**config.mk**
```make
export PLATFORM = ihp-sg13g2
export DESIGN_NAME = ser_queue_subsystem
export DESIGN_NICKNAME = d
export VERILOG_FILES = /design/src/rtl/ser_queue_pkg.sv /design/src/rtl/tick_gen.sv /design/src/rtl/ser_queue_subsystem.sv
export SDC_FILE = /design/constraint.sdc
export NUM_CORES = 1
export LEC_CHECK = 0
export BUFFER_PORTS_ARGS = -buffer_cell sg13g2_buf_1
export CORE_UTILIZATION = 50
export DETAILED_ROUTE_END_ITERATION = 10
export PLACE_DENSITY_LB_ADDON = 0.15
export SLEW_MARGIN = 25
export SYNTH_ARGS = -nofsm -noshare
export SYNTH_HDL_FRONTEND = slang
export SYNTH_SLANG_ARGS = --single-unit
```
**constraint.sdc**
```tcl
create_clock -name clock_1MHz -period 1.4 [get_ports clock_1MHz]
set_input_delay 0.21 -clock clock_1MHz [delete_from_list [all_inputs] [get_ports clock_1MHz]]
set_output_delay 0.21 -clock clock_1MHz [all_outputs]
set_load 0.02 [all_outputs]
```
**src/rtl/ser_queue_pkg.sv**
```systemverilog
// Shared defaults and sizing helpers for the serial-in, queued-word-out subsystem.
// Pure constants and functions; no logic, no latency, no flow control.
package ser_queue_pkg;

    localparam int WIDTH_DEF   = 8;
    localparam int DEPTH_DEF   = 8;
    localparam int DES_DIV_DEF = 10;
    localparam int Q_DIV_DEF   = 100;

    // Occupancy counter must represent 0..depth inclusive.
    function automatic int len_width(input int depth);
        return $clog2(depth + 1);
    endfunction

endpackage

```
**src/rtl/tick_gen.sv**
```systemverilog
// Single-cycle enable pulse every DIV clocks; first pulse DIV-1 cycles after reset.
// Free-running, combinational pulse from a registered counter; no backpressure.
module tick_gen
    import ser_queue_pkg::*;
#(
    parameter int DIV = DES_DIV_DEF
) (
    input  logic clock_1MHz,
    input  logic rst,
    output logic tick
);

    localparam int CW = $clog2(DIV);

    logic [CW-1:0] cnt;

    assign tick = (cnt == CW'(DIV - 1));

    always_ff @(posedge clock_1MHz) begin
        if (rst) begin
            cnt <= '0;
        end else if (tick) begin
            cnt <= '0;
        end else begin
            cnt <= cnt + CW'(1);
        end
    end

endmodule

```
**src/rtl/ser_queue_subsystem.sv**
```systemverilog
// Serial MSB-first deserializer feeding a DEPTH-entry circular queue; all outputs registered, one cycle after the qualifying tick.
// A completed word is held (serial bits dropped) until the queue accepts it; full queue accepts only alongside a dequeue.
module ser_queue_subsystem
    import ser_queue_pkg::*;
#(
    parameter int  WIDTH   = WIDTH_DEF,
    parameter int  DEPTH   = DEPTH_DEF,
    parameter int  DES_DIV = DES_DIV_DEF,
    parameter int  Q_DIV   = Q_DIV_DEF,
    localparam int LW      = len_width(DEPTH)
) (
    input  logic             clock_1MHz,
    input  logic             rst,
    input  logic             data_in,
    input  logic             write_in,
    input  logic             dequeue_in,
    output logic             status_out,
    output logic [WIDTH-1:0] data_out,
    output logic [LW-1:0]    len_out,
    output logic             full_out,
    output logic             empty_out
);

    localparam int PW = (DEPTH > 1) ? $clog2(DEPTH) : 1;
    localparam int BW = $clog2(WIDTH);

    logic des_tick;
    logic q_tick;

    tick_gen #(.DIV(DES_DIV)) u_des_tick (.clock_1MHz, .rst, .tick(des_tick));
    tick_gen #(.DIV(Q_DIV))   u_q_tick   (.clock_1MHz, .rst, .tick(q_tick));

    // Only the WIDTH-1 earlier bits need storing; the newest comes straight from data_in.
    logic [WIDTH-2:0] shift_q;
    logic [WIDTH-1:0] shift_nxt;
    logic [WIDTH-1:0] hold_q;
    logic [BW-1:0]    bit_cnt;
    logic             bit_acc;

    logic [WIDTH-1:0] mem [DEPTH];
    logic [PW-1:0]    head;
    logic [PW-1:0]    tail;
    logic [LW-1:0]    len_nxt;
    logic             deq;
    logic             enq;

    function automatic logic [PW-1:0] ptr_inc(input logic [PW-1:0] p);
        return (p == PW'(DEPTH - 1)) ? '0 : p + PW'(1);
    endfunction

    assign bit_acc   = des_tick && write_in && !status_out;
    assign shift_nxt = {shift_q, data_in};
    assign deq       = q_tick && dequeue_in && !empty_out;
    // enq doubles as the hand-off acknowledge: it fires only on an actual write.
    assign enq       = q_tick && status_out && (!full_out || deq);

    always_ff @(posedge clock_1MHz) begin
        if (rst) begin
            shift_q    <= '0;
            hold_q     <= '0;
            bit_cnt    <= '0;
            status_out <= 1'b0;
        end else begin
            if (bit_acc) begin
                shift_q <= shift_nxt[WIDTH-2:0];
                if (bit_cnt == BW'(WIDTH - 1)) begin
                    hold_q     <= shift_nxt;
                    status_out <= 1'b1;
                    bit_cnt    <= '0;
                end else begin
                    bit_cnt <= bit_cnt + BW'(1);
                end
            end
            if (enq) begin
                status_out <= 1'b0;
            end
        end
    end

    always_comb begin
        len_nxt = len_out;
        case ({enq, deq})
            2'b10:   len_nxt = len_out + LW'(1);
            2'b01:   len_nxt = len_out - LW'(1);
            default: len_nxt = len_out;
        endcase
    end

    // Storage is not reset; entries are only readable once written.
    always_ff @(posedge clock_1MHz) begin
        if (enq) begin
            mem[tail] <= hold_q;
        end
    end

    always_ff @(posedge clock_1MHz) begin
        if (rst) begin
            head      <= '0;
            tail      <= '0;
            data_out  <= '0;
            len_out   <= '0;
            full_out  <= 1'b0;
            empty_out <= 1'b1;
        end else begin
            if (enq) begin
                tail <= ptr_inc(tail);
            end
            if (deq) begin
                data_out <= mem[head];
                head     <= ptr_inc(head);
            end
            len_out   <= len_nxt;
            full_out  <= (len_nxt == LW'(DEPTH));
            empty_out <= (len_nxt == '0);
        end
    end

endmodule
```
==> impl_metrics.ini, run 1 <==
[run_status]
status = finished with violations
violated_checks = max-fanout violations

[placement]
port-buffer-count = 19
detailedPlace.worstSlack_ns = 0.05085
place.gp.congestion = 0.4766
place_hpwl_mm = 10.50

[route]
wl_per_cell_um = 23.46
drtIter0Drc = 125
route.vias.total = 3454
detail-route-antenna-nets = 0
drt_wl_total_mm = 14.81
avgViaCountPerCell = 5.474
remaining_drc_errors = 0
detailedRoute.firstPassIterationCount = 4

[setup_path]
crit_required_ns = 1.70
critical_path.max_fanout = 8
cp.buffers_inverters = 1
criticalPathCategory = reg -> reg
rr_worst_depth = 6
cp_top_family = simple AND/OR/NAND/NOR gates
worst_path_max_delay_cell = sg13g2_dfrbpq_1
timing.rr.start = u_q_tick.cnt[5]
worst_setup_path_start_kind = flop
ff2ff_setup_slack_ns = 0.07
r2r_path_end = mem[2][7]
critical_path.endpoint_type = flop
critPathArrivalTime_ns = 1.63
critPathMaxStageDelay_ns = 0.21
cp_cell_sequence = nand3b_1 > nor3_2 > nand2_2 > nor4_1 > buf_4 > mux2_1

[yosys]
mean_post_synth_cell_area_um2 = 22.21
yosys.cell_types.count = 34
ys_seq_area_frac = 0.5821
synth_seq_cells = 114
post_synth_inst_count = 432
yosysWarnings = 1
syn_area_mm2 = 0.009595

[cts]
tritoncts = done
worst_skew_pair.late_latency_ns = 0.43
clock_path_buffers = 3
cts.sink_count = 114
path_clk_slew_ns = 0.04
cts.root.buffer_cell = sg13g2_buf_4
clock_tree.htree_level_count = 5
clock_buffer_count_from_cts = 49

[global_routing]
grt_antenna_before_repair = 0
grt_first_pass_wirelength_mm = 24.49
number_of_global_route_vias_before_repair = 3839
maximum_number_of_pins_on_one_net_before_global_route_repair = 17
track_usage = 0.07082
overflow = 0

[power_and_ir_drop]
leakagePower_nw = 510.7
irDropWorstVdd_mv = 6.606
power_density_of_the_placed_cells_mw_per_mm2 = 627.8

[timing]
timing_worst_slew_pin_value_ns = 0.2958
timing.setup.tns_ns = 0
number_of_max_fanout_violations_in_the_final_report = 1
timing.slew.headroom = 0.8820
clock_skew_ns = 0.009207
timing.final.hold_violations = 0
final.hold.worst_slack_ns = 0.02324
max_freq_mhz = 753.2
final.period_utilization = 0.9483
rsz_0062_raised_after_global_routing = no
post-route-worst-setup-slack_ns = 0.07233
report.final.setup_viol = 0
slew_violations = 0
timing.final.crit_period_ns = 1.328

[hold_path]
hp-class = in -> reg
hold_path.startpoint = rst
whs_path_depth = 2
whs_endpoint = shift_q[5]

[finish]
total_nets_final = 624
flow.area_growth_from_synthesis_pct = 20.03
antenna_cells_inserted = 0
post_route_cells_drive_above_1_share = 0.1094
final_cell_mix = 114 x sg13g2_dfrbpq_1, 114 x sg13g2_tiehi, 67 x sg13g2_mux2_1
final_core_utilization = 0.6122
register_area_mm2 = 0.005585
multiInputGateArea_mm2 = 0.003587
layout.filler_cells = 963

[die]
pin_count = 20
floorplan.core_area_mm2 = 0.01881
dieWidth_um = 173.5
rows = 36
well_tap_count = 0
die-area_mm2 = 0.03011
dieHeight_um = 173.5
initial_utilization = 0.5100

[job]
drv.max_cap_violation_count = 0
cells in the mapped netlist, drive strengths merged:
cell	n	area share
mux4	16	0.064
xnor2	12	0.018
nand3b	2	0.0026
or2	1	0.00095
nor2	23	0.017
inv	8	0.0047
a221oi	3	0.0045
a21o	1	0.0013
a21oi	36	0.034
nand4	8	0.0091
nor3	3	0.0036
nand2b	3	0.0028
mux2	67	0.13
nand3	7	0.0066
and2	4	0.0038
dfrbpq	114	0.58
nand2	39	0.030
a22oi	1	0.0011
nor2b	10	0.0095
nor4	6	0.0068
or4	2	0.0030
o21ai	13	0.012
or3	1	0.0013
buf	42	0.040
tiehi	1	0.00076
and4	1	0.0015
xor2	7	0.011
and3	1	0.0013
repair_timing:
| item | CTS | global route |
|---|---|---|
| hold buffers | 1 | 0 |
| resized for setup | 0 | 5 |
| setup endpoints to repair | 0 | 67 |
| setup buffers | 0 | 1 |
| endpoints found under the hold margin | 2 | 0 |
metrics by stage:
stage	instances	instance area (µm²)	total power, mW
floorplan	545	10410	4.524
global placement	566	10530	4.537
detailed placement	566	10530	4.539
CTS	630	11480	7.259
global route	631	11520	7.465
finish	631	11520	7.230
area by class of cell:
| type | instances | share of cell area |
|---|---|---|
| Sequential cell | 114 | 0.4850 |
| Clock inverter | 14 | 0.006617 |
| Timing Repair Buffer | 65 | 0.04679 |
| Clock buffer | 49 | 0.07437 |
| Multi-Input combinational cell | 267 | 0.3115 |
| Inverter | 8 | 0.003939 |
| Tie cell | 114 | 0.07184 |
routing by layer:
layer	track usage	up-vias	wire [µm]
Metal5	0	-	17
Metal2	0.1750	1535	8088
Metal1	-	1890	-
Metal3	0.1149	27	6518
Metal4	0	2	181
logic make-up (layout without fill, tap and decap cells):
kind of cell | after synthesis | in the layout | share of synthesized area
compound gates | 54 | 54 | 0.05332
simple gates | 111 | 111 | 0.1002
other cells | 1 | 114 | 0.0007564
buf+inv | 50 | 136 | 0.04463
mux | 83 | 83 | 0.1902
flops | 114 | 114 | 0.5821
xor+xnor | 19 | 19 | 0.02874
flip-flops by register name, indices dropped and copies added, names as in the netlist, 4 cells and up:
| name | flops |
|---|---|
| data_out | 8 |
| u_q_tick.cnt | 7 |
| shift_q | 7 |
| hold_q | 8 |
| u_des_tick.cnt | 4 |
| mem | 64 |
| len_out | 4 |
report_power, final:
group | switching [mW] | internal [mW]
Sequential | 0.0101 | 4.41
Clock | 1.01 | 1.72
Combinational | 0.0593 | 0.0171
how the worst max path moves through the flow:
stage	start	to	slack (ns)	cells after the start
finish	u_q_tick.cnt[5]	mem[2][7]	0.07	6
global route	u_q_tick.cnt[5]	mem[3][5]	0.007	6
CTS	u_q_tick.cnt[5]	mem[2][7]	0.04	6
detailed placement	dequeue_in	mem[2][7]	0.05	7
global placement	dequeue_in	mem[7][4]	0.08	7
floorplan	empty_out	mem[7][0]	0.17	8
Note: power is estimated with default switching activity, not from simulation.
==> run 2, diff against run 1 <==
Settings changed: CORE_UTILIZATION 50 to 25.
==> impl_metrics.ini, run 2 (synthesized netlist as in run 1, its figures left out) <==
[run_status]
status = finished with violations
violated_checks = max-fanout violations

[timing]
clock_skew_ns = 0.003560
timing.final.hold_violations = 0
timing.slew.headroom = 0.9058
max_freq_mhz = 777.9
final.hold.worst_slack_ns = 0.04278
timing_worst_slew_pin_value_ns = 0.2361
timing.setup.tns_ns = 0
report.final.setup_viol = 0
final.period_utilization = 0.9183
slew_violations = 0
timing.final.crit_period_ns = 1.286
number_of_max_fanout_violations_in_the_final_report = 1

[setup_path]
rr_worst_depth = 6
worst_setup_path_start_kind = flop
critical_path.max_fanout = 8
criticalPathCategory = reg -> reg
timing.rr.start = u_q_tick.cnt[2]
critPathArrivalTime_ns = 1.53
r2r_path_end = mem[1][4]
crit_required_ns = 1.64
critical_path.endpoint_type = flop
ff2ff_setup_slack_ns = 0.11

[cts]
cts_hold_repair.buffers = 0
cts.root.buffer_cell = sg13g2_buf_8
tritoncts = done
clock_buffer_count_from_cts = 49
clock_tree.htree_level_count = 5
cts.sink_count = 114
clock_path_buffers = 3
worst_skew_pair.late_latency_ns = 0.36
path_clk_slew_ns = 0.02

[placement]
placement.cell_area_mm2 = 0.01052
port-buffer-count = 19
place.gp.congestion = 0.4703
place_hpwl_mm = 11.72

[hold_path]
hp-class = in -> reg
hold_path.startpoint = data_in
whs_path_depth = 3
whs_endpoint = shift_q[0]

[power_and_ir_drop]
irDropWorstVdd_mv = 11.07
power_density_of_the_placed_cells_mw_per_mm2 = 763.1
leakagePower_nw = 1660

[route]
route.metal4.wl_um = 49
drtIter0Drc = 101
avgViaCountPerCell = 5.348
wl_metal2_mm = 9.133
route.vias.total = 3364
detail-route-antenna-nets = 0
routed_wl_metal3_mm = 7.050
drt_wl_total_mm = 16.23
detailedRoute.firstPassIterationCount = 4
wl_per_cell_um = 25.81
remaining_drc_errors = 0

[finish]
final_cell_mix = 114 x sg13g2_dfrbpq_1, 114 x sg13g2_tiehi, 67 x sg13g2_mux2_1
layout.cell_area.non_filler_mm2 = 0.01211
final_core_utilization = 0.3217
largest_reg_flops = 64
total_nets_final = 622
post_route_cells_drive_above_1_share = 0.1081
antenna_cells_inserted = 0
largest_register_by_flop_count = mem
flow.area_growth_from_synthesis_pct = 26.27
layout_top_registers = mem: 64 flops, data_out: 8 flops, hold_q: 8 flops

[die]
floorplan.core_area_mm2 = 0.03766
dieHeight_um = 230.9
pin_count = 20
well_tap_count = 0
dieWidth_um = 230.9
initial_utilization = 0.2548
rows = 51
die-area_mm2 = 0.05332

[global_routing]
maximum_number_of_pins_on_one_net_before_global_route_repair = 17
grt_first_pass_wirelength_mm = 25.62
number_of_global_route_vias_before_repair = 3757
track_usage = 0.04241
overflow = 0
grt_antenna_before_repair = 0

[job]
drv.max_cap_violation_count = 0
==> run 2: cell types whose count changed in the layout (fill, tap and decap cells not counted) <==
cell and delta:
sg13g2_buf_1 -1, sg13g2_buf_16 +16, sg13g2_buf_2 +1, sg13g2_buf_4 -33
sg13g2_buf_8 +16, sg13g2_dlygate4sd3_1 -1, sg13g2_nor4_1 +1, sg13g2_nor4_2 -1
==> run 2: worst max-delay path, stage by stage, from the launching register on <==
cell,delay (ns)
sg13g2_dfrbpq_1,0.20
sg13g2_or2_1,0.15
sg13g2_nor3_2,0.17
sg13g2_nand2_2,0.12
sg13g2_nor4_1,0.15
sg13g2_buf_4,0.20
sg13g2_mux2_1,0.18
==> run 2: worst max-delay path by stage <==
stage,startpoint,to,slack (ns),cells after the start
global placement,dequeue_in,mem[5][0],0.07,7
CTS,u_q_tick.cnt[0],mem[5][5],0.06,6
detailed placement,dequeue_in,mem[7][6],0.06,7
finish,u_q_tick.cnt[2],mem[1][4],0.11,6
floorplan,empty_out,mem[7][0],0.17,8
global route,u_q_tick.cnt[3],mem[2][3],-0.0001,6
==> run 2: power breakdown <==
group	switching, mW	internal [mW]
Clock	1.32	3.41
Sequential	0.00990	4.43
Combinational	0.0590	0.0148
==> run 2: cell type report <==
type / instances / area, µm²
clock buffers: 49 / 1504
inverters: 8 / 45.36
clock inverters: 14 / 76.20
tie cells: 114 / 827.4
flip-flops and latches: 114 / 5585
multi-input cells: 267 / 3576
repair buffers: 63 / 500.8
fillers: 2452 / 25550
==> run 2: metrics by stage <==
| step | std cells | worst slack (ns) | power (mW) |
|---|---|---|---|
| final | 629 | 0.1144 | 9.244 |
| after global routing | 629 | -0.0001472 | 9.516 |
| after CTS | 628 | 0.05633 | 9.315 |
| after detailed placement | 565 | 0.06377 | 4.540 |
| after global placement | 565 | 0.06701 | 4.540 |
| after floorplan | 545 | 0.1730 | 4.524 |
==> run 2: per-layer routing <==
| metal | vias up | GRT usage | part of all wire |
|---|---|---|---|
| Metal5 | - | 0 | 0 |
| Metal3 | 11 | 0.06866 | 0.43 |
| Metal2 | 1462 | 0.1047 | 0.56 |
| Metal1 | 1891 | - | - |
| Metal4 | 0 | 0 | 0.0030 |
==> run 2: timing repair <==
item / CTS / global route
endpoints found under the hold margin: 0 / 0
setup endpoints to repair: 0 / 36
resized for setup: 0 / 3
setup buffers: 0 / 1
==> run 3, diff against run 2 <==
Settings changed: BUFFER_PORTS_ARGS -buffer_cell sg13g2_buf_1 to unset, DONT_BUFFER_PORTS set to 1.
==> impl_metrics.ini, run 3 (synthesized netlist as in run 1, its figures left out) <==
[run_status]
status = finished with violations
violated_checks = max-fanout violations

[finish]
final_core_utilization = 0.3219
antenna_cells_inserted = 0
total_nets_final = 614
largest_register_by_flop_count = mem
post_route_cells_drive_above_1_share = 0.1079
layout_top_registers = mem: 64 flops, data_out: 8 flops, hold_q: 8 flops
largest_reg_flops = 64
final_cell_mix = 114 x sg13g2_dfrbpq_1, 114 x sg13g2_tiehi, 67 x sg13g2_mux2_1
flow.area_growth_from_synthesis_pct = 26.36
layout.cell_area.non_filler_mm2 = 0.01212

[route]
remaining_drc_errors = 0
route.vias.total = 3418
wl_metal2_mm = 8.518
detail-route-antenna-nets = 0
routed_wl_metal3_mm = 7.694
route.metal4.wl_um = 79
wl_per_cell_um = 26.24
drtIter0Drc = 81
avgViaCountPerCell = 5.504
drt_wl_total_mm = 16.29
detailedRoute.firstPassIterationCount = 4

[setup_path]
ff2ff_setup_slack_ns = 0.12
critical_path.max_fanout = 8
critPathMaxStageDelay_ns = 0.22
cp_top_family = simple AND/OR/NAND/NOR gates
rr_worst_depth = 6
crit_required_ns = 1.64
timing.rr.start = u_q_tick.cnt[1]
worst_path_max_delay_cell = sg13g2_dfrbpq_1
critical_path.endpoint_type = flop
setup.worst_path.start = u_q_tick.cnt[1]
criticalPathCategory = reg -> reg
crit_path_end = mem[3][6]
worst_setup_path_start_kind = flop
cp.buffers_inverters = 1
r2r_path_end = mem[3][6]
worst-path-stages = 6
cp_cell_sequence = nand2_1 > nor3_2 > nand2_2 > nor4_1 > buf_4 > mux2_1
critPathArrivalTime_ns = 1.52

[timing]
max_freq_mhz = 784.1
report.final.setup_viol = 0
number_of_max_fanout_violations_in_the_final_report = 1
clock_skew_ns = 0.01070
rsz_0062_raised_after_global_routing = yes
timing.setup.tns_ns = 0
timing.final.hold_violations = 0
final.period_utilization = 0.9109
slew_violations = 0
timing_worst_slew_pin_value_ns = 0.2666
timing.slew.headroom = 0.8937
timing.final.crit_period_ns = 1.275

[die]
well_tap_count = 0
die-area_mm2 = 0.05332
dieHeight_um = 230.9
rows = 51
floorplan.core_area_mm2 = 0.03766
pin_count = 20
dieWidth_um = 230.9
initial_utilization = 0.2548

[cts]
clock_path_buffers = 3
path_clk_slew_ns = 0.02
worst_skew_pair.late_latency_ns = 0.37
clock_tree.htree_level_count = 5
tritoncts = done
clock_buffer_count_from_cts = 49
cts.sink_count = 114
cts.root.buffer_cell = sg13g2_buf_8

[power_and_ir_drop]
power_density_of_the_placed_cells_mw_per_mm2 = 764.0
irDropWorstVdd_mv = 6.671
leakagePower_nw = 1661

[global_routing]
grt_antenna_before_repair = 0
number_of_global_route_vias_before_repair = 3702
overflow = 0
grt_first_pass_wirelength_mm = 25.20
track_usage = 0.04129
maximum_number_of_pins_on_one_net_before_global_route_repair = 37

[hold_path]
hold_path.startpoint = rst
hp-class = in -> reg

[placement]
port-buffer-count = 0
place_hpwl_mm = 10.96
placement.cell_area_mm2 = 0.01041
place.gp.congestion = 0.4674

[job]
drv.max_cap_violation_count = 0
==> run 3: changes by cell type in the layout (fill, tap and decap cells not counted), sizes merged <==
cell / before / now
buf: 112 / 101
dlygate4sd3: 0 / 3
==> run 3: repair_timing <==
item	CTS	global route
hold endpoints to repair	36	1
gates resized for setup	0	5
hold buffers	2	1
setup endpoints to repair	0	55
setup buffers	0	2
==> run 3: power by group <==
group	total, mW	internal, mW	switching [mW]
sequential	4.43	4.43	0.00803
combinational	0.0804	0.0189	0.0614
clock	4.75	3.41	1.34
total	9.26	7.85	1.41
==> run 3: cell type report <==
class	count	area [µm²]
Timing Repair Buffer	55	499.0
Tie cell	114	827.4
Inverter	8	45.36
Multi-Input combinational cell	267	3587
Sequential cell	114	5585
Clock buffer	49	1504
Fill cell	2444	25540
Clock inverter	14	76.20
==> run 3: per-layer routing <==
| metal | global-route usage | part of all wire | vias up |
|---|---|---|---|
| Metal5 | 0 | 0 | - |
| Metal1 | - | - | 1875 |
| Metal3 | 0.07214 | 0.47 | 20 |
| Metal4 | 0 | 0.0048 | 0 |
| Metal2 | 0.09511 | 0.52 | 1523 |
==> run 3: how the worst min path moves through the flow <==
stage	end	slack (ns)	depth (start not counted)
after floorplan	hold_q[7]	0.27	2
after global placement	hold_q[7]	0.28	2
after detailed placement	hold_q[7]	0.28	2
after CTS	len_out[3]	0.01	2
after global routing	len_out[3]	0.003	2
final	u_q_tick.cnt[3]	0.03	3
==> run 3: stage by stage <==
| step | worst slack [ns] | instances | power (mW) | hold WS (ns) |
|---|---|---|---|---|
| finish | 0.1247 | 621 | 9.263 | 0.03199 |
| global route | -0.01122 | 621 | 9.513 | 0.002708 |
| CTS | 0.08492 | 612 | 9.319 | 0.01117 |
| detailed placement | 0.1043 | 547 | 4.524 | 0.2826 |
| global placement | 0.1173 | 547 | 4.523 | 0.2777 |
| floorplan | 0.1730 | 545 | 4.524 | 0.2733 |
==> run 3: worst reg2reg max path, delay by kind of cell (launching register included) <==
kind	cells	stage delay (ns)
buffers and inverters	1	0.19
DFF	1	0.22
muxes	1	0.17
and+or+nand+nor	4	0.57
